File: src/rtl/imem_loader_if.sv
// Host-link byte stream, load control and instruction-memory write port of imem_loader.
// Latency: none, signal bundle only.
// Backpressure: byte_valid/byte_ready handshake; the memory write port has no backpressure.
//
// Ports (slave = loader side):
//   load_req/load_len/halt        in   load control from the host
//   byte_data/byte_valid          in   big-endian byte stream
//   byte_ready                    out  loader takes a byte on this edge
//   ext_instr/_addr/_en           out  one-cycle word write into instruction memory
//   start/load_err/words_loaded   out  run enable and load status
interface imem_loader_if;
    logic        load_req;
    logic [7:0]  load_len;
    logic        halt;
    logic [7:0]  byte_data;
    logic        byte_valid;
    logic        byte_ready;
    logic [31:0] ext_instr;
    logic [31:0] ext_instr_addr;
    logic        ext_instr_en;
    logic        start;
    logic        load_err;
    logic [7:0]  words_loaded;

    modport master (
        output load_req, load_len, halt, byte_data, byte_valid,
        input  byte_ready, ext_instr, ext_instr_addr, ext_instr_en,
        input  start, load_err, words_loaded
    );

    modport slave (
        input  load_req, load_len, halt, byte_data, byte_valid,
        output byte_ready, ext_instr, ext_instr_addr, ext_instr_en,
        output start, load_err, words_loaded
    );
endinterface

File: src/rtl/imem_loader.sv
// Boot loader: packs a big-endian byte stream into 32-bit words, writes them to imem, then raises start.
// Latency: 4th byte accepted at edge N -> write strobe in cycle N..N+1; start one cycle after the last strobe.
// Backpressure: byte_ready is registered, high only in RECV; it drops for the one WRITE cycle per word.
//
// Ports:
//   clk    in  clock, all state changes on the rising edge
//   rst_n  in  asynchronous active-low reset; every output clears immediately
//   bus    imem_loader_if.slave (load control, byte stream, memory write port, status)
module imem_loader #(
    parameter int MEM_BYTES = 256,
    parameter int TIMEOUT   = 65535
) (
    input  logic         clk,
    input  logic         rst_n,
    imem_loader_if.slave bus
);
    localparam int AW = $clog2(MEM_BYTES);
    localparam int TW = $clog2(TIMEOUT + 1);
    // load_len == 0 means the whole memory; for a 1 KiB memory this truncates to 0,
    // which still matches because the 8-bit word counter wraps to 0 on the 256th word.
    localparam logic [7:0] FULL_LEN = 8'(MEM_BYTES / 4);

    typedef enum logic [1:0] {
        ST_IDLE  = 2'd0,
        ST_RECV  = 2'd1,
        ST_WRITE = 2'd2,
        ST_RUN   = 2'd3
    } state_t;

    state_t          state_q, state_d;
    logic [AW-1:0]   addr_q;
    logic [7:0]      len_q;
    logic [7:0]      cnt_q;
    logic [1:0]      idx_q;
    logic [TW-1:0]   tmo_q;
    logic [31:0]     word_q;
    logic            byte_ready_q;
    logic            en_q;
    logic            start_q;
    logic            err_q;

    logic            accept;
    logic            tmo_hit;
    logic            load_go;
    logic            write_done;

    // halt wins over everything, so a byte presented while halting is not taken
    assign accept     = (state_q == ST_RECV) && byte_ready_q && bus.byte_valid && !bus.halt;
    assign load_go    = !bus.halt && bus.load_req && (state_q == ST_IDLE || state_q == ST_RUN);
    assign write_done = (state_q == ST_WRITE) && !bus.halt;

    always_comb begin
        state_d = state_q;
        tmo_hit = 1'b0;
        if (bus.halt) begin
            state_d = ST_IDLE;
        end else begin
            case (state_q)
                ST_IDLE: begin
                    if (bus.load_req) state_d = ST_RECV;
                end
                ST_RECV: begin
                    if (accept) begin
                        if (idx_q == 2'd3) state_d = ST_WRITE;
                    end else if (tmo_q == TW'(TIMEOUT - 1)) begin
                        // this idle cycle is the TIMEOUT-th in a row
                        tmo_hit = 1'b1;
                        state_d = ST_IDLE;
                    end
                end
                ST_WRITE: begin
                    state_d = ((cnt_q + 8'd1) == len_q) ? ST_RUN : ST_RECV;
                end
                ST_RUN: begin
                    if (bus.load_req) state_d = ST_RECV;
                end
                default: state_d = ST_IDLE;
            endcase
        end
    end

    always_ff @(posedge clk or negedge rst_n) begin
        if (!rst_n) begin
            state_q <= ST_IDLE;
        end else begin
            state_q <= state_d;
        end
    end

    always_ff @(posedge clk or negedge rst_n) begin
        if (!rst_n) begin
            addr_q       <= '0;
            len_q        <= '0;
            cnt_q        <= '0;
            idx_q        <= '0;
            tmo_q        <= '0;
            word_q       <= '0;
            byte_ready_q <= 1'b0;
            en_q         <= 1'b0;
            start_q      <= 1'b0;
            err_q        <= 1'b0;
        end else begin
            // registered outputs follow the state being entered
            byte_ready_q <= (state_d == ST_RECV);
            en_q         <= (state_d == ST_WRITE);
            start_q      <= (state_d == ST_RUN);

            if (load_go) begin
                len_q  <= (bus.load_len == 8'd0) ? FULL_LEN : bus.load_len;
                addr_q <= '0;
                cnt_q  <= '0;
                idx_q  <= '0;
                tmo_q  <= '0;
                err_q  <= 1'b0;
            end

            if (accept) begin
                case (idx_q)
                    2'd0:    word_q[31:24] <= bus.byte_data;
                    2'd1:    word_q[23:16] <= bus.byte_data;
                    2'd2:    word_q[15:8]  <= bus.byte_data;
                    default: word_q[7:0]   <= bus.byte_data;
                endcase
                idx_q <= idx_q + 2'd1;
                tmo_q <= '0;
            end else if (state_q == ST_RECV && !bus.halt) begin
                tmo_q <= tmo_q + TW'(1);
            end

            if (tmo_hit) begin
                err_q <= 1'b1;
            end

            // a halted WRITE still strobes, but the word is not counted
            if (write_done) begin
                addr_q <= addr_q + AW'(4);
                cnt_q  <= cnt_q + 8'd1;
                idx_q  <= '0;
            end
        end
    end

    assign bus.byte_ready     = byte_ready_q;
    assign bus.ext_instr      = word_q;
    assign bus.ext_instr_addr = {{(32 - AW){1'b0}}, addr_q};
    assign bus.ext_instr_en   = en_q;
    assign bus.start          = start_q;
    assign bus.load_err       = err_q;
    assign bus.words_loaded   = cnt_q;
endmodule

File: src/flat_wrapper.sv
// flat-port wrapper written by rule: the top's interface ports become plain ports
module imem_loader_flat 
#(
    parameter int MEM_BYTES = 256,
    parameter int TIMEOUT   = 65535
)
  (clk, rst_n, bus_load_req, bus_load_len, bus_halt, bus_byte_data, bus_byte_valid, bus_byte_ready, bus_ext_instr, bus_ext_instr_addr, bus_ext_instr_en, bus_start, bus_load_err, bus_words_loaded);
  imem_loader_if bus_i ();
  input  logic clk;
  input  logic rst_n;
  input wire logic [$bits(bus_i.load_req)-1:0] bus_load_req;
  input wire logic [$bits(bus_i.load_len)-1:0] bus_load_len;
  input wire logic [$bits(bus_i.halt)-1:0] bus_halt;
  input wire logic [$bits(bus_i.byte_data)-1:0] bus_byte_data;
  input wire logic [$bits(bus_i.byte_valid)-1:0] bus_byte_valid;
  output wire logic [$bits(bus_i.byte_ready)-1:0] bus_byte_ready;
  output wire logic [$bits(bus_i.ext_instr)-1:0] bus_ext_instr;
  output wire logic [$bits(bus_i.ext_instr_addr)-1:0] bus_ext_instr_addr;
  output wire logic [$bits(bus_i.ext_instr_en)-1:0] bus_ext_instr_en;
  output wire logic [$bits(bus_i.start)-1:0] bus_start;
  output wire logic [$bits(bus_i.load_err)-1:0] bus_load_err;
  output wire logic [$bits(bus_i.words_loaded)-1:0] bus_words_loaded;
  assign bus_i.load_req = bus_load_req;
  assign bus_i.load_len = bus_load_len;
  assign bus_i.halt = bus_halt;
  assign bus_i.byte_data = bus_byte_data;
  assign bus_i.byte_valid = bus_byte_valid;
  assign bus_byte_ready = bus_i.byte_ready;
  assign bus_ext_instr = bus_i.ext_instr;
  assign bus_ext_instr_addr = bus_i.ext_instr_addr;
  assign bus_ext_instr_en = bus_i.ext_instr_en;
  assign bus_start = bus_i.start;
  assign bus_load_err = bus_i.load_err;
  assign bus_words_loaded = bus_i.words_loaded;
  imem_loader #(.MEM_BYTES(MEM_BYTES), .TIMEOUT(TIMEOUT)) u_core (.clk(clk), .rst_n(rst_n), .bus(bus_i));
endmodule
File: config.mk
export PLATFORM = asap7
export DESIGN_NAME = imem_loader_flat
export DESIGN_NICKNAME = d
export VERILOG_FILES = /design/src/rtl/imem_loader_if.sv /design/src/rtl/imem_loader.sv /design/src/flat_wrapper.sv
export SDC_FILE = /design/constraint.sdc
export NUM_CORES = 1
export LEC_CHECK = 0
export ABC_AREA = 1
export BUFFER_PORTS_ARGS = -buffer_cell BUFx4_ASAP7_75t_R
export CAP_MARGIN = 25
export CELL_PAD_IN_SITES_DETAIL_PLACEMENT = 0
export CELL_PAD_IN_SITES_GLOBAL_PLACEMENT = 1
export CORE_UTILIZATION = 35
export CORNER = TC
export DETAILED_ROUTE_END_ITERATION = 8
export PLACE_DENSITY_LB_ADDON = 0.1
export SETUP_SLACK_MARGIN = 5.0
export SLEW_MARGIN = 0
export SYNTH_ARGS = -nofsm -noshare
export SYNTH_HDL_FRONTEND = slang
export SYNTH_SLANG_ARGS = --single-unit
File: constraint.sdc
# times in ps, capacitances in fF
create_clock -name clk -period 850 [get_ports clk]
set_input_delay 127.5 -clock clk [delete_from_list [all_inputs] [get_ports clk]]
set_output_delay 127.5 -clock clk [all_outputs]
set_load 5 [all_outputs]
File: asap7_excerpts/config.mk
# Excerpt of asap7/config.mk
# A value set with ?= is a default, which the design's own settings replace.
export DONT_USE_CELLS          = *x1p*_ASAP7* *xp*_ASAP7*
export DONT_USE_CELLS          += SDF* ICG*
export PLACE_DENSITY ?= 0.60
export MIN_ROUTING_LAYER       ?= M2
export MIN_CLK_ROUTING_LAYER   ?= M4
export MAX_ROUTING_LAYER       ?= M7
File: asap7_excerpts/tech.lef
# Excerpt of asap7/lef/asap7_tech_1x_201209.lef
LAYER M1
  TYPE ROUTING ;
  DIRECTION VERTICAL ;
  PITCH 0.036 ;
  WIDTH 0.018 ;
END M1
LAYER M2
  TYPE ROUTING ;
  DIRECTION HORIZONTAL ;
  WIDTH 0.018 ;
  PITCH 0.045 0.036 ;
END M2
LAYER M3
  TYPE ROUTING ;
  DIRECTION VERTICAL ;
  PITCH 0.036 ;
  WIDTH 0.018 ;
END M3
LAYER M4
  TYPE ROUTING ;
  DIRECTION HORIZONTAL ;
  PITCH 0.048 ;
  WIDTH 0.024 ;
END M4
LAYER M5
  TYPE ROUTING ;
  DIRECTION VERTICAL ;
  PITCH 0.048 ;
  WIDTH 0.024 ;
END M5
LAYER M6
  TYPE ROUTING ;
  DIRECTION HORIZONTAL ;
  PITCH 0.064 ;
  WIDTH 0.032 ;
END M6
LAYER M7
  TYPE ROUTING ;
  DIRECTION VERTICAL ;
  PITCH 0.064 ;
  WIDTH 0.032 ;
  TYPE ROUTING ;
  DIRECTION VERTICAL ;
END M7
# Excerpt of asap7/lef/asap7sc7p5t_28_R_1x_220121a.lef
SITE asap7sc7p5t
  CLASS CORE ;
  SIZE 0.054 BY 0.270 ;
END asap7sc7p5t
File: asap7_excerpts/setRC.tcl
# Excerpt of asap7/setRC.tcl
# Resistance in kohm and capacitance in fF, per um of wire. Final timing uses extracted values instead.
set_layer_rc -layer M2 -resistance 4.62311E-02 -capacitance 1.84542E-01
set_layer_rc -layer M3 -resistance 3.63251E-02 -capacitance 1.53955E-01
set_layer_rc -layer M4 -resistance 2.03083E-02 -capacitance 1.89434E-01
set_layer_rc -layer M5 -resistance 1.93005E-02 -capacitance 1.71593E-01
set_layer_rc -layer M6 -resistance 1.18619E-02 -capacitance 1.76146E-01
set_layer_rc -layer M7 -resistance 1.25311E-02 -capacitance 1.47030E-01
set_wire_rc -signal -resistance 3.23151E-02 -capacitance 1.73323E-01
set_wire_rc -clock -resistance 5.13971E-02 -capacitance 1.44549E-01
File: asap7_excerpts/cells.lib
/* Excerpt of the cell library that the flow read, with its values unchanged. Cells: for some kinds
   of gate, the type with the most instances after synthesis (run 1). It also covers part of the
   worst setup path after layout (run 1). Delay tables are given for some arcs of that path. All
   files have the units and conditions of the first. Other cells, attributes and tables are omitted.
   */
/* asap7/lib/NLDM/asap7sc7p5t_AO_RVT_TT_nldm_211120.lib.gz */
library (asap7sc7p5t_AO_RVT_TT_nldm_211120) {
  delay_model : table_lookup;
  capacitive_load_unit (1,ff);
  leakage_power_unit : "1pW";
  time_unit : "1ps";
  voltage_unit : "1V";
  nom_temperature : 25;
  nom_voltage : 0.7;
  operating_conditions (PVT_0P7V_25C) {
    process : 1;
    temperature : 25;
    voltage : 0.7;
  }
  cell (AO21x1_ASAP7_75t_R) {
    area : 0.08748;
    leakage_power () {
      value : 121.333;
    }
    pin (Y) {
      direction : output;
      function : "(A1 * A2) + (B)";
      max_capacitance : 46.08;
    }
    pin (A1) {
      direction : input;
      capacitance : 0.556025;
      rise_capacitance : 0.556025;
      fall_capacitance : 0.547479;
    }
    pin (A2) {
      direction : input;
      capacitance : 0.57002;
      rise_capacitance : 0.57002;
      fall_capacitance : 0.56961;
    }
    pin (B) {
      direction : input;
      capacitance : 0.570737;
      rise_capacitance : 0.56451;
      fall_capacitance : 0.570737;
    }
  }
}
/* asap7/lib/NLDM/asap7sc7p5t_INVBUF_RVT_TT_nldm_220122.lib.gz */
library (asap7sc7p5t_INVBUF_RVT_TT_nldm_211120) {
  lu_table_template (delay_template_7x7_x1) {
    variable_1 : input_net_transition;
    variable_2 : total_output_net_capacitance;
  }
  cell (BUFx2_ASAP7_75t_R) {
    area : 0.0729;
    leakage_power () {
      value : 136.426;
    }
    pin (Y) {
      direction : output;
      function : "A";
      max_capacitance : 92.16;
    }
    pin (A) {
      direction : input;
      capacitance : 0.534279;
      rise_capacitance : 0.534279;
      fall_capacitance : 0.53423;
    }
  }
  cell (BUFx4_ASAP7_75t_R) {
    area : 0.10206;
    pin (Y) {
      direction : output;
      function : "A";
      max_capacitance : 184.32;
      timing () {
        related_pin : "A";
        timing_sense : positive_unate;
        timing_type : combinational;
        cell_rise (delay_template_7x7_x1) {
          index_1 ("5, 10, 20, 40, 80, 160, 320");
          index_2 ("2.88, 5.76, 11.52, 23.04, 46.08, 92.16, 184.32");
          values ( \
            "23.7587, 27.5835, 34.109, 46.0553, 69.2477, 115.287, 207.132", \
            "25.4088, 29.4016, 35.8348, 47.7925, 71.0026, 117.017, 208.998", \
            "28.9771, 32.7854, 39.2986, 51.2578, 74.4463, 120.468, 212.361", \
            "35.6106, 39.4194, 45.9622, 57.8366, 80.9503, 126.823, 218.753", \
            "45.6689, 49.6695, 56.3117, 68.2579, 91.2404, 137.248, 229.125", \
            "59.2667, 63.6185, 70.3686, 82.6114, 105.562, 151.419, 242.973", \
            "76.7032, 81.6944, 89.2514, 101.57, 124.54, 170.265, 262.29" \
          );
        }
      }
    }
    pin (A) {
      direction : input;
      capacitance : 0.538751;
      rise_capacitance : 0.538751;
      fall_capacitance : 0.538594;
    }
  }
  cell (INVx1_ASAP7_75t_R) {
    area : 0.04374;
    leakage_power () {
      value : 51.1588;
    }
    pin (Y) {
      direction : output;
      function : "!A";
      max_capacitance : 46.08;
    }
    pin (A) {
      direction : input;
      capacitance : 0.619928;
      rise_capacitance : 0.619928;
      fall_capacitance : 0.619647;
    }
  }
}
/* asap7/lib/NLDM/asap7sc7p5t_SEQ_RVT_TT_nldm_220123.lib */
library (asap7sc7p5t_SEQ_RVT_TT_nldm_220123) {
  lu_table_template (delay_template_7x7) {
    variable_1 : input_net_transition;
    variable_2 : total_output_net_capacitance;
  }
  cell (DFFASRHQNx1_ASAP7_75t_R) {
    area : 0.37908;
    leakage_power () {
      value : 288.555;
    }
    pin (QN) {
      direction : output;
      function : "IQN";
      max_capacitance : 46.08;
      timing () {
        related_pin : "CLK";
        timing_sense : non_unate;
        timing_type : rising_edge;
        cell_fall (delay_template_7x7) {
          index_1 ("5, 10, 20, 40, 80, 160, 320");
          index_2 ("0.72, 1.44, 2.88, 5.76, 11.52, 23.04, 46.08");
          values ( \
            "52.3163, 58.133, 67.2161, 80.6453, 102.26, 141.037, 216.121", \
            "54.0278, 59.8579, 68.9454, 82.3745, 103.994, 142.767, 217.848", \
            "57.3852, 63.2169, 72.3062, 85.7377, 107.359, 146.133, 221.215", \
            "63.0432, 68.8819, 77.9739, 91.4094, 113.046, 151.79, 226.828", \
            "71.2421, 77.1001, 86.1947, 99.6339, 121.274, 160.028, 235.072", \
            "82.509, 88.3227, 97.4044, 110.844, 132.466, 171.227, 246.26", \
            "97.6352, 103.419, 112.47, 125.896, 147.549, 186.348, 261.403" \
          );
        }
      }
    }
    pin (CLK) {
      direction : input;
      capacitance : 0.462899;
      rise_capacitance : 0.462899;
      fall_capacitance : 0.461096;
    }
    pin (D) {
      direction : input;
      capacitance : 0.561679;
      rise_capacitance : 0.561679;
      fall_capacitance : 0.558755;
    }
    pin (RESETN) {
      direction : input;
      capacitance : 0.73979;
      rise_capacitance : 0.73979;
      fall_capacitance : 0.737324;
    }
    pin (SETN) {
      direction : input;
      capacitance : 1.07945;
      rise_capacitance : 1.07724;
      fall_capacitance : 1.07945;
    }
    ff (IQN,IQNN) {
      clear : "!SETN";
      clocked_on : "CLK";
      next_state : "!D";
      preset : "!RESETN";
    }
  }
}
/* asap7/lib/NLDM/asap7sc7p5t_SIMPLE_RVT_TT_nldm_211120.lib.gz */
library (asap7sc7p5t_SIMPLE_RVT_TT_nldm_211120) {
  cell (NOR2x1_ASAP7_75t_R) {
    area : 0.08748;
    leakage_power () {
      value : 82.0628;
    }
    pin (Y) {
      direction : output;
      function : "(!A * !B)";
      max_capacitance : 46.08;
    }
    pin (A) {
      direction : input;
      capacitance : 1.00136;
      rise_capacitance : 0.963743;
      fall_capacitance : 1.00136;
    }
    pin (B) {
      direction : input;
      capacitance : 1.01718;
      rise_capacitance : 1.01718;
      fall_capacitance : 1.01471;
    }
  }
}
# Word-level counts from Yosys, hierarchy flattened
# Cells that the tools add are included.
[word_totals]
reg_bits = 80
elab_cells = 75
in_bits = 21
[op_classes]
reduce_logical = 22
n_mux = 23
n_addsub = 4
bitwise = 1
n_eq_ne = 11
[ops]
columns = ["op", "n"]
rows = [
  ["$mux W16", 3],
  ["$mux W8", 4],
  ["$mux W2", 9],
  ["$add A16 B1 Y16 const B", 1],
  ["$eq A16 B16 Y1 const B", 1],
  ["$eq A2 B2 Y1 const B", 6],
  ["$add A8 B1 Y8 const B", 1],
  ["$add A8 B3 Y8 const B", 1],
  ["$eq A8 B8 Y1", 1],
  ["$logic_not A8 Y1", 1],
  ["$reduce_and A2 Y1", 4],
  ["$logic_and A1 B1 Y1", 7],
  ["$eq A2 B1 Y1 const B", 3],
  ["$mux W1", 6],
  ["$pmux W2 S3", 1],
  ["$reduce_bool A3 Y1", 2],
  ["$logic_not A2 Y1", 2],
  ["$reduce_bool A2 Y1", 2],
  ["$reduce_or A3 Y1", 1],
  ["$add A2 B1 Y2 const B", 1],
  ["$reduce_or A2 Y1", 1],
  ["$logic_not A1 Y1", 1],
  ["$logic_or A1 B1 Y1", 1],
  ["$not A1 Y1", 1],
]

# Depth between registers and ports, before layout
# Gate-level depths: netlist (run 1).
[depth]
word_depth = 8
depth_mapped = 10
depth_no_buf = 10

# Worst setup path after synthesis (run 1)
# No wires, ideal clock.
[synth_timing]
kind = "input-to-reg"
start = "in bus_halt"
end = "reg u_core.tmo_q[9]"
t_arrival_ps = 291.9
n_path_buf = 0
path_slack_ps = 536.5
cell_stages = 9
path_cell_list = "INVx2 -> AND3x4 -> INVx2 -> NOR2x1 -> INVx2 -> NAND2x2 -> INVx2 -> AO21x1 -> NOR2x1"
[synth_via]
elab_chain_cells = 4
elab_cells_between_ends = 8
cone_classes = "mux: 2; reduce/logical: 6"
[synth_rtl]
columns = ["element", "line", "text"]
rows = [
  ["from (decl)", "flat_wrapper.sv:13", "input wire logic [$bits(bus_i.halt)-1:0] bus_halt;"],
  ["$logic_not A1 Y1 (*)", "imem_loader.sv:48, imem_loader.sv:49, imem_loader.sv:126", ""],
  ["$logic_and A1 B1 Y1, on equally long branches", "imem_loader.sv:126, imem_loader.sv:49", ""],
  ["$mux W16 / $logic_and A1 B1 Y1 (equally long branches)", "imem_loader.sv:126, imem_loader.sv:49", ""],
  ["$mux W16 / $reduce_bool A3 Y1 (equally long branches)", "-", ""],
  ["to (signal assigned)", "imem_loader.sv:127", "tmo_q <= tmo_q + TW'(1);"],
  ["to (decl)", "imem_loader.sv:35", "logic [TW-1:0] tmo_q;"],
]
# Mark *: on every way between the ends. The rest lies on a longest branch, timed or not.
# A chain may end at the register's enable or synchronous reset.

# Worst setup path in the final report (run 1)
[layout_timing]
start = "reg u_core.cnt_q[6] (netlist: u_core.bus.words_loaded[6])"
end = "out bus_words_loaded[6]"
[layout_rtl]
columns = ["element", "line", "text"]
rows = [
  ["from (decl)", "imem_loader.sv:33", "logic [7:0] cnt_q;"],
  ["from (signal assigned)", "imem_loader.sv:137", "cnt_q <= cnt_q + 8'd1;"],
  ["to (decl)", "flat_wrapper.sv:22", "output wire logic [$bits(bus_i.words_loaded)-1:0] bus_words_loaded;"],
]
# No word-level cell between the ends.

# The excerpt's cells in the synthesized netlist (run 1)
[synth_cells_by_type]
columns = ["lib_cell", "n", "total_area_um2"]
rows = [
  ["INVx1", 84, 3.674],
  ["DFFASRHQNx1", 78, 29.568],
  ["NOR2x1", 66, 5.774],
  ["AO21x1", 55, 4.811],
  ["BUFx2", 28, 2.041],
  ["other types (34)", 153, 17.817],
  ["total", 464, 63.685],
]

# Cell delays on the worst setup path of the routed design (run 1)
# Extracted parasitics: loads include the wires, and delays are computed at the effective capacitance, not at the whole load.
[layout_path_start]
kind = "reg-to-output"
launch_clk_at_ps = 63.0
[layout_arcs]
columns = ["lib_cell", "arc", "edge_in_out", "wire_delay_in_ps", "input_transition_ps", "fanout", "load_fF", "arc_delay_ps"]
rows = [
  ["DFFASRHQNx1", "CLK -> QN", "rise -> fall", 0.0, 24.8, 4, 5.18, 84.1],
  ["INVx1", "A -> Y", "fall -> rise", 0.4, 55.3, 4, 3.62, 35.5],
  ["BUFx4", "A -> Y", "rise -> rise", 0.3, 44.6, 1, 5.14, 39.6],
]
[layout_capture]
t_arrival_ps = 223.3
required_ps = 722.5
path_slack_ps = 499.2

==> out/qor.yml, run 1 <==
status:
  status: "finished clean"
power_and_ir_drop:
  pwr-share-comb_pct: 27.8
  p_leak_nw: 56.5
  seq_power_share_pct: 42.9
  power.switching_uw: 86.9
  ir_drop_mv: 1.00
  clkPwrFrac_pct: 29.3
  intPower_uw: 152
  pwr_density_cell_nw_per_um2: 3110
  swShare_pct: 36.4
floorplan:
  ios: 97
  core_region_area_um2: 178
  rows: 49
  die-area_um2: 240
  initial_utilization_pct: 35.8
  die_w_um: 15.5
  die_y_um: 15.5
setup_path:
  cp.required_ps: 723
  critPathMaxStageDelay_ps: 84
  start_kind: "register"
  cp_max_fo: 4
  endpoint_kind: "primary output"
  cp_cell_sequence: "INVx1, BUFx4"
  r2r_cells: 7
  critical_path_class: "reg -> out"
  slowest_stage: "DFFASRHQNx1"
  crit_arrival_ps: 223
clocking:
  root_buffer: "BUFx4"
  cts-htree-levels: 3
  cts_tree: "done"
  clkLatencyLatePin_ps: 64
  cts_sinks: 78
  postCtsSetupRepairBufs: 0
  hold_buffers: 0
  post_cts_resized: 0
  ctsLongestPathBuffers: 2
  clk_pin_slew_ps: 25
  numCtsBuffers: 9
timing:
  rsz0062_at_grt: "false"
  clock_skew_ps: 4.74
  fin_crit_sh_pct: 41.3
  hold-worst-slack_ps: 68.0
  fmax_mhz: 2850
  tightest_slew_ps: 232
  slew_viol_final: 0
  fin_crit_ps: 351
  finalHoldViolations: 0
  finalSetupViolCount: 0
  fin_setup_tns_ps: 0
  max_slew_margin_pct: 27.6
synthesis:
  yosysWarnings: 1
  ys_seq_area_share_pct: 46.4
  synthArstFlopShare_pct: 100
  syn_area_um2: 63.7
  synthFlopType: "DFFASRHQNx1"
  synthSimpleGateAreaFrac_pct: 21.4
  synth_comb_area_leader: "simple AND/OR/NAND/NOR gates"
  avgSynthCellArea_um2: 0.137
  synth_top_cells_by_area: "DFFASRHQNx1, NOR2x1, AO21x1"
  yosysTopAreaCellShare_pct: 46.4
  synth_xor_area_share_pct: 3.87
  synth_compound_area_share_pct: 16.6
  synth_cell_types: 39
  netlist_top_cells_count: "INVx1, DFFASRHQNx1, NOR2x1"
  yosysMostFrequentCell: "INVx1"
  synthAdderAreaFrac_pct: 0
  synth_seq_cells: 78
  yosysTopAreaCell: "DFFASRHQNx1"
  synthCells: 464
cells_and_area:
  diodes: 0
  register_area_um2: 29.6
  drive_gt1_share_pct: 21.2
  nets: 631
  nFillCells: 919
  area_growth_pct: 20.3
  multiInputGateArea_um2: 26.7
run:
  max_cap_viol_count: 0
detailed_routing:
  wl_per_cell_um: 1.69
  wirelength_um: 1210
  viasPerCell: 5.89
  drtIter0Drc: 56
  drc_errors: 0
  num_vias: 4191
  ant_nets: 0
  drtPass1Iterations: 2
placed_design:
  dp.final_hpwl_um: 896
  place.gp.congestion: 0.554
  portBuffers: 70
grt:
  grt_pass1_vias: 3983
  track_usage_pct: 6.35
  gr-total-overflow: 0
  grt_max_degree: 79
  grt_pass1_wl_um: 1970
hold_path:
  hold_depth: 1
  hp-class: "reg -> reg"
## registers in the layout, indices dropped and copies added (netlist names)
signal / cells
u_core.tmo_q: 16
u_core.bus.start: 1
u_core.idx_q: 2
u_core.addr_q: 6
u_core.bus.byte_ready: 1
u_core.bus.words_loaded: 8
u_core.state_q: 2
u_core.len_q: 8
u_core.bus.ext_instr: 32
u_core.bus.ext_instr_en: 1
u_core.bus.load_err: 1
## final timing paths
check / slack (ps) / start / end
min in group asynchronous: 86 / rst_n / u_core.len_q[7]$_DFFE_PN0P_
setup reg to reg: 509 / u_core.state_q[1]$_DFF_PN0_ / u_core.bus.byte_ready$_DFF_PN0_
max in group asynchronous: 697 / rst_n / u_core.bus.ext_instr[11]$_DFFE_PN0P_
setup / recovery: 499 / u_core.bus.words_loaded[6]$_DFFE_PN0P_ / bus_words_loaded[6]
hold / removal: 68 / u_core.len_q[6]$_DFFE_PN0P_ / u_core.len_q[6]$_DFFE_PN0P_
hold reg to reg: 68 / u_core.len_q[6]$_DFFE_PN0P_ / u_core.len_q[6]$_DFFE_PN0P_
## worst max-delay path, delay by kind of cell, from the launching register on
family,cells,cell delay [ps]
DFF,1,84
buffers and inverters,2,75
## power by group through the flow
stage,sequential (mW),combinational [mW],clock (mW)
after floorplan,0.104,0.0499,0
after global placement,0.105,0.0663,0
after detailed placement,0.105,0.0666,0
after CTS,0.103,0.0668,0.0721
after global routing,0.103,0.0697,0.0755
final,0.102,0.0662,0.0698
## logic make-up after synthesis
| kind of cell | after synthesis |
|---|---|
| AOI/OAI and AO/OA | 103 |
| other | 2 |
| xor gates and xnor gates | 15 |
| buffers and inverters | 129 |
| DFF | 78 |
| and+or+nand+nor | 137 |
## cell type report
type	instances	area share, %
sequential	78	38.6
clock buffer	11	1.69
tie	104	5.94
multi-input combinational	255	34.8
timing repair buffer	70	9.33
inverter	92	5.42
clock inverter	4	0.476
tap	98	3.73
## layout by cell type, fill, tap and decap left out, drive strengths merged
master     synthesis  final
AO32              10     10
NAND2             25     25
TIELO              1     26
OAI21             14     14
NAND3              3      3
NOR3               4      4
AOI22              1      1
XOR2              11     11
AND4               1      1
OR3                4      4
XNOR2              4      4
INV               92     96
AND3              21     21
AO22               4      4
NOR2              72     72
AOI221             1      1
TIEHI              1     78
BUF               37     81
OR5                1      1
AOI211             1      1
AO21              56     56
DFFASRHQN         78     78
OA211              1      1
AND2               6      6
AOI21             11     11
OA21               4      4
## routing by layer
metal  share of wire (%)  global-route usage (%)  vias up  wire (um)
M2                    44                    15.3     2340        526
M5                   3.4                    2.24        0         41
M1                     -                       -     1612          -
M6                     0                       0        0          0
M3                    45                    11.5      194        542
M7                     0                       0        -          0
M4                   7.9                    2.34       45         95
## stage by stage
step           std cells  total power [mW]  setup WS [ps]  cell area [um^2]  utilization, %
3_5_place_dp         697             0.172            433              74.9            42.1
2_1_floorplan        566             0.154            536              68.1               -
3_3_place_gp         697             0.171            436              74.9            42.1
5_1_grt              712             0.248            488              76.6            43.1
4_1_cts              712             0.241            495              76.6            43.1
6_report             712             0.238            499              76.6            43.1
(Power assumes the default switching activity.)
==> inputs of run 2 (changes only) <==
--- a/config.mk
+++ b/config.mk
@@ -5,7 +5,7 @@
 export SDC_FILE = /design/constraint.sdc
 export NUM_CORES = 1
 export LEC_CHECK = 0
-export ABC_AREA = 1
+export ABC_AREA = 0
 export BUFFER_PORTS_ARGS = -buffer_cell BUFx4_ASAP7_75t_R
 export CAP_MARGIN = 25
 export CELL_PAD_IN_SITES_DETAIL_PLACEMENT = 0
==> constraint.sdc (replaced) <==
# times in ps, capacitances in fF
create_clock -name clk -period 300 [get_ports clk]
set_input_delay 45 -clock clk [delete_from_list [all_inputs] [get_ports clk]]
set_output_delay 45 -clock clk [all_outputs]
set_load 5 [all_outputs]
==> out/qor.yml, run 2 <==
status:
  status: "finished with violations"
  failed_checks: "negative setup slack"
hold_path:
  hp-class: "in -> reg"
  hold_depth: 2  # +1
  hold_path_end: "u_core.len_q[3]$_DFFE_PN0P_"
  min_from: "bus_load_len[3]"
clocking:
  cts-htree-levels: 3  # unchanged
  root_buffer: "BUFx4"
  hold_buffers: 0  # unchanged
  cts_sinks: 78  # unchanged
  clkLatencyLatePin_ps: 64  # about the same
  numCtsBuffers: 9  # unchanged
  cts_tree: "done"
  ctsLongestPathBuffers: 2  # unchanged
  clk_pin_slew_ps: 25  # about the same
detailed_routing:
  wl_m3_um: 520  # -4.1%
  wl_m2_um: 519  # -1.3%
  drtPass1Iterations: 3  # +1
  wl_m4_um: 82  # -14%
  wirelength_um: 1170  # -3.3%
  drc_errors: 0  # unchanged
  num_vias: 3998  # -4.6%
  ant_nets: 0  # unchanged
  wl_per_cell_um: 1.67  # -1.2%
  viasPerCell: 5.74  # -2.6%
  drtIter0Drc: 61  # +8.9%
synthesis:
  ys_seq_area_share_pct: 50.5  # +4.1 points
  netlist_top_cells_count: "DFFASRHQNx1, INVx1, AO21x1"
  yosysMostFrequentCell: "DFFASRHQNx1"
  syn_area_um2: 58.5  # -8.1%
  synthCells: 413  # -11%
  yosysTopAreaCell: "DFFASRHQNx1"
  yosysWarnings: 1  # unchanged
  synth_cell_types: 35  # -10%
  yosysTopAreaCellShare_pct: 50.5  # +4.1 points
  synth_top_cells_by_area: "DFFASRHQNx1, AO21x1, NOR2x1"
  synthFlopType: "DFFASRHQNx1"
  avgSynthCellArea_um2: 0.142  # +3.2%
  synthArstFlopShare_pct: 100  # unchanged
  synth_seq_cells: 78  # unchanged
timing:
  finalHoldViolations: 0  # unchanged
  tightest_slew_ps: 191  # -40.7 ps
  fmax_mhz: 3140
  slew_viol_final: 0  # unchanged
  clock_skew_ps: 5.06  # +0.322 ps
  hold-worst-slack_ps: 5.96  # -62.1 ps
  setup_ws_ps: -18.8  # -518 ps
  fin_crit_ps: 319
  rsz0062_at_grt: "true"
  max_slew_margin_pct: 40.4  # +13 points
  finalSetupViolCount: 3  # +3
  fin_crit_sh_pct: 106
setup_path:
  rrSetupSlack_ps: -19  # -528 ps
  timing.rr.end: "u_core.state_q[1]$_DFF_PN0_"
  rr_startpoint: "u_core.bus.words_loaded[0]$_DFFE_PN0P_"
  crit_arrival_ps: 363  # +140 ps
  start_kind: "register"
  critical_path_class: "reg -> reg"
  endpoint_kind: "register"
  r2r_cells: 6  # -1
  cp_max_fo: 6  # +2
  cp.required_ps: 344  # -378 ps
run:
  max_cap_viol_count: 0  # unchanged
cells_and_area:
  nets: 620  # -1.7%
  final_common_cell: "BUFx4"
  final_cell_mix: "BUFx4, DFFASRHQNx1, TIEHIx1"
  largest_reg_flops: 32  # unchanged
  stdcell_count: 697  # -2.1%
  utilization_pct: 46.4  # +3.3 points
  drive_gt1_share_pct: 32.7  # +11 points
  area_growth_pct: 29.3
  diodes: 0  # unchanged
floorplan:
  die_y_um: 14.9  # -3.6%
  die-area_um2: 223  # -7.1%
  die_w_um: 14.9  # -3.6%
  initial_utilization_pct: 35.9  # +0.075 points
  core_region_area_um2: 163  # -8.3%
  rows: 47  # -4.1%
  ios: 97  # unchanged
grt:
  grt_pass1_wl_um: 1900  # -3.7%
  gr-total-overflow: 0  # unchanged
  track_usage_pct: 6.59  # +0.24 points
  grt_pass1_vias: 3792  # -4.8%
  grt_max_degree: 79  # unchanged
power_and_ir_drop:
  p_leak_nw: 62.2  # +10%
  ir_drop_mv: 2.43  # +140%
  pwr_density_cell_nw_per_um2: 10000  # +220%
placed_design:
  portBuffers: 70  # unchanged
  dp.final_hpwl_um: 851  # -5.0%
  place.gp.congestion: 0.543  # -2.0%
  dpl.cell_count: 674  # -3.3%
  pre_cts_ws_ps: -14.2  # -447 ps
-- run 2: how the worst max path moves through the flow --
stage / from / end / cells after the start
2_1_floorplan: u_core.state_q[1]$_DFF_PN0_ / u_core.tmo_q[13]$_DFFE_PN0P_ / 7
3_3_place_gp: u_core.bus.words_loaded[3]$_DFFE_PN0P_ / u_core.bus.start$_DFF_PN0_ / 6
3_5_place_dp: u_core.bus.words_loaded[0]$_DFFE_PN0P_ / u_core.state_q[1]$_DFF_PN0_ / 6
4_1_cts: u_core.bus.words_loaded[0]$_DFFE_PN0P_ / u_core.bus.start$_DFF_PN0_ / 6
5_1_grt: u_core.bus.words_loaded[0]$_DFFE_PN0P_ / u_core.bus.start$_DFF_PN0_ / 6
6_report: u_core.bus.words_loaded[0]$_DFFE_PN0P_ / u_core.state_q[1]$_DFF_PN0_ / 6
-- run 2: power breakdown --
part | leakage, nW | total (mW) | internal [mW] | switching (mW)
clock network | 2.32 | 0.211 | 0.107 | 0.104
registers | 12.6 | 0.304 | 0.272 | 0.0312
logic | 47.2 | 0.245 | 0.114 | 0.131
-- run 2: worst max-delay path, cell delays in order (launching register included) --
cell and delay, ps:
DFFASRHQNx1 81, OR5x2 71, NOR2x1 20, XNOR2x2 37, OR5x1 38, OA211x2 39
NOR2x1 12
-- run 2: timing repair --
action | 4_1_cts | 5_1_grt
resized for setup | 1 | 3
pin swaps | 2 | 7
gates cloned | 1 | 0
setup buffers | 3 | 4
setup endpoints to repair | 14 | 28
-- run 2: area by class of cell --
class,instances,area (um^2)
Multi-Input combinational cell,228,22.9
Inverter,64,2.86
Clock inverter,2,0.146
Timing Repair Buffer,114,11.2
Tap cell,94,2.74
Clock buffer,13,1.68
Fill cell,914,87.4
Sequential cell,78,29.6
Tie cell,104,4.55
-- run 2: through the flow --
stage / total power, mW / instance area [um^2] / setup TNS, ps
floorplan: 0.478 / 63.0 / -35.5
global placement: 0.555 / 73.0 / -21.4
detailed placement: 0.556 / 73.0 / -34.0
CTS: 0.767 / 75.2 / -45.5
global route: 0.789 / 75.7 / -71.7
finish: 0.760 / 75.7 / -52.6
-- run 2: layer usage --
metal,track usage (%),share of wire (%),up-vias
M7,0,0,-
M6,0,0,0
M5,2.48,3.8,0
M4,1.98,7.0,55
M3,11.8,45,206
M2,16.2,45,2176
M1,-,-,1561
-- run 2: cell families after synthesis --
group           after synthesis  share of synthesized area [%]
simple gates                129                           20.5
compound gates               77                           12.6
other cells                   2                          0.150
buf+inv                     106                           10.5
fa+ha+maj                     1                          0.224
flops                        78                           50.5
xor+xnor                     20                           5.56
==> inputs of run 3 (changes only) <==
--- a/config.mk
+++ b/config.mk
@@ -8,12 +8,10 @@
 export ABC_AREA = 0
 export BUFFER_PORTS_ARGS = -buffer_cell BUFx4_ASAP7_75t_R
 export CAP_MARGIN = 25
-export CELL_PAD_IN_SITES_DETAIL_PLACEMENT = 0
-export CELL_PAD_IN_SITES_GLOBAL_PLACEMENT = 1
 export CORE_UTILIZATION = 35
 export CORNER = TC
 export DETAILED_ROUTE_END_ITERATION = 8
-export PLACE_DENSITY_LB_ADDON = 0.1
+export PLACE_DENSITY_LB_ADDON = 0.12
 export SETUP_SLACK_MARGIN = 5.0
 export SLEW_MARGIN = 0
 export SYNTH_ARGS = -nofsm -noshare
==> out/qor.yml, run 3 (synthesis results as in run 2) <==
status:
  status: "finished with violations"
  failed_checks: "negative setup slack"
power_and_ir_drop:
  p_total_uw: 745  # -2.0%
  swShare_pct: 37.4  # +2.3 points
  power.switching_uw: 279  # +4.5%
  ir_drop_mv: 2.23  # -8.1%
  clkPwrFrac_pct: 26.5  # -1.3 points
  seq_power_share_pct: 40.7  # +0.8 points
  p_leak_nw: 61.4  # -1.1%
  pwr_density_cell_nw_per_um2: 9840  # -2.0%
  pwr-share-comb_pct: 32.8  # +0.5 points
  intPower_uw: 466  # -5.5%
grt:
  grt_pass1_vias: 3851  # +1.6%
  grt.m4_usage_pct: 2.09  # +0.11 points
  track_usage_pct: 6.55  # -0.036 points
  gr-total-overflow: 0  # unchanged
  gr-usage-m3_pct: 11.9  # +0.027 points
  grt_use_m2_pct: 15.9  # -0.31 points
  grt_pass1_wl_um: 1890  # -0.68%
  grt.busiest_layer: "M2"
  grt_max_degree: 79  # unchanged
clocking:
  ctsLongestPathBuffers: 2  # unchanged
  cts_sinks: 78  # unchanged
  clk_pin_slew_ps: 26  # about the same
  numCtsBuffers: 9  # unchanged
  cts_tree: "done"
  clkLatencyLatePin_ps: 65  # about the same
  cts-htree-levels: 3  # unchanged
  root_buffer: "BUFx4"
setup_path:
  timing.rr.end: "u_core.state_q[1]$_DFF_PN0_"
  start_kind: "register"
  cp.required_ps: 347  # +3 ps
  cp_top_family: "simple AND/OR/NAND/NOR gates"
  rrSetupSlack_ps: -11  # +8 ps
  crit_arrival_ps: 358  # -5 ps
  rr_startpoint: "u_core.bus.words_loaded[3]$_DFFE_PN0P_"
  slowest_stage: "DFFASRHQNx1"
  path_common_cell: "NOR2x1"
  critPathMaxStageDelay_ps: 79  # -2 ps
  endpoint_kind: "register"
  cp_cell_sequence: "OR5x2, NOR2x1, XNOR2x2, OR5x1, OA211x2, NOR2x1"
  cp_max_fo: 5  # -1
  crit_buf_inv: 0  # unchanged
  r2r_cells: 6  # unchanged
  critical_path_class: "reg -> reg"
timing:
  tightest_slew_ps: 204  # +13.0 ps
  fin_crit_ps: 311  # -7.57 ps
  max_slew_margin_pct: 36.3  # -4.1 points
  fin_crit_sh_pct: 104  # -2.5 points
  fin_setup_tns_ps: -28.7  # +23.8 ps
  hold-worst-slack_ps: 4.92  # -1.04 ps
  finalHoldViolations: 0  # unchanged
  slew_viol_final: 0  # unchanged
  finalSetupViolCount: 3  # unchanged
  clock_skew_ps: 4.40  # -0.660 ps
  rsz0062_at_grt: "true"
  fmax_mhz: 3210  # +2.4%
  setup_ws_ps: -11.2  # +7.57 ps
detailed_routing:
  wirelength_um: 1160  # -0.60%
  drc_errors: 0  # unchanged
  wl_per_cell_um: 1.67  # -0.31%
  viasPerCell: 5.87  # +2.3%
  ant_nets: 0  # unchanged
  drtPass1Iterations: 4  # +1
  num_vias: 4079  # +2.0%
  drtIter0Drc: 85  # +39%
floorplan:
  die_w_um: 14.9  # unchanged
  die-area_um2: 223  # unchanged
  rows: 47  # unchanged
  initial_utilization_pct: 35.9  # unchanged
  core_region_area_um2: 163  # unchanged
  die_y_um: 14.9  # unchanged
  ios: 97  # unchanged
cells_and_area:
  nFillCells: 892  # -2.4%
  area_growth_pct: 29.4  # about the same
  nets: 617  # -0.48%
  multiInputGateArea_um2: 22.9  # unchanged
  largest_reg_flops: 32  # unchanged
  register_area_um2: 29.6  # unchanged
  final_cell_mix: "BUFx4, DFFASRHQNx1, TIEHIx1"
  final_common_cell: "BUFx4"
  utilization_pct: 46.4  # about the same
  diodes: 0  # unchanged
  drive_gt1_share_pct: 32.3  # -0.39 points
placed_design:
  place.gp.congestion: 0.542  # -0.17%
  dp.final_hpwl_um: 855  # +0.51%
  portBuffers: 70  # unchanged
  pre_cts_ws_ps: -14.1  # +0.0855 ps
hold_path:
  hp-class: "in -> reg"
  hold_path_end: "u_core.len_q[4]$_DFFE_PN0P_"
  min_from: "bus_load_len[4]"
  hold_depth: 2  # unchanged
run:
  max_cap_viol_count: 0  # unchanged
==> run 3: how the worst max path moves through the flow <==
stage	from	to	cells past startpoint	slack (ps)
detailed placement	u_core.bus.words_loaded[3]$_DFFE_PN0P_	u_core.state_q[1]$_DFF_PN0_	6	-14
CTS	u_core.bus.words_loaded[0]$_DFFE_PN0P_	u_core.state_q[1]$_DFF_PN0_	6	-13
global placement	u_core.bus.words_loaded[0]$_DFFE_PN0P_	u_core.bus.start$_DFF_PN0_	6	-7
global route	u_core.bus.words_loaded[1]$_DFFE_PN0P_	u_core.bus.start$_DFF_PN0_	6	-17
finish	u_core.bus.words_loaded[3]$_DFFE_PN0P_	u_core.state_q[1]$_DFF_PN0_	6	-11
floorplan	u_core.state_q[1]$_DFF_PN0_	u_core.tmo_q[13]$_DFFE_PN0P_	7	-9
==> run 3: stage by stage <==
stage | cells | instance area [um^2]
after floorplan | 515 | 63.0
after global placement | 670 | 72.7
after detailed placement | 670 | 72.7
after CTS | 690 | 75.2
after global routing | 695 | 75.7
final | 695 | 75.7
==> run 3: power groups by stage <==
| stage | clock network [mW] | logic, mW | registers, mW |
|---|---|---|---|
| CTS | 0.203 | 0.245 | 0.304 |
| detailed placement | 0 | 0.242 | 0.311 |
| floorplan | 0 | 0.170 | 0.308 |
| global placement | 0 | 0.242 | 0.310 |
| global route | 0.212 | 0.257 | 0.306 |
| finish | 0.198 | 0.244 | 0.303 |
==> run 3: layer usage <==
layer  share of wire [%]  routed length (um)
M2                    43                 497
M3                    45                 526
M4                   8.3                  96
M5                   3.3                  38
M6                     0                   0
M7                     0                   0
==> run 3: layout make-up <==
cell class / instances / area share, %
multi-input combinational: 228 / 30.3
tap: 94 / 3.62
inverter: 64 / 3.74
sequential: 78 / 39.1
clock inverter: 5 / 1.18
clock buffer: 11 / 1.58
timing repair buffer: 111 / 14.5
tie: 104 / 6.01
==> run 3: timing repair <==
| item | CTS | global route |
|---|---|---|
| setup buffers | 3 | 4 |
| pin swaps | 7 | 8 |
| cloned | 1 | 0 |
| setup endpoints to repair | 8 | 13 |
| endpoints found under the hold margin | 0 | 1 |
| resized for setup | 1 | 1 |
| hold buffers | 0 | 1 |
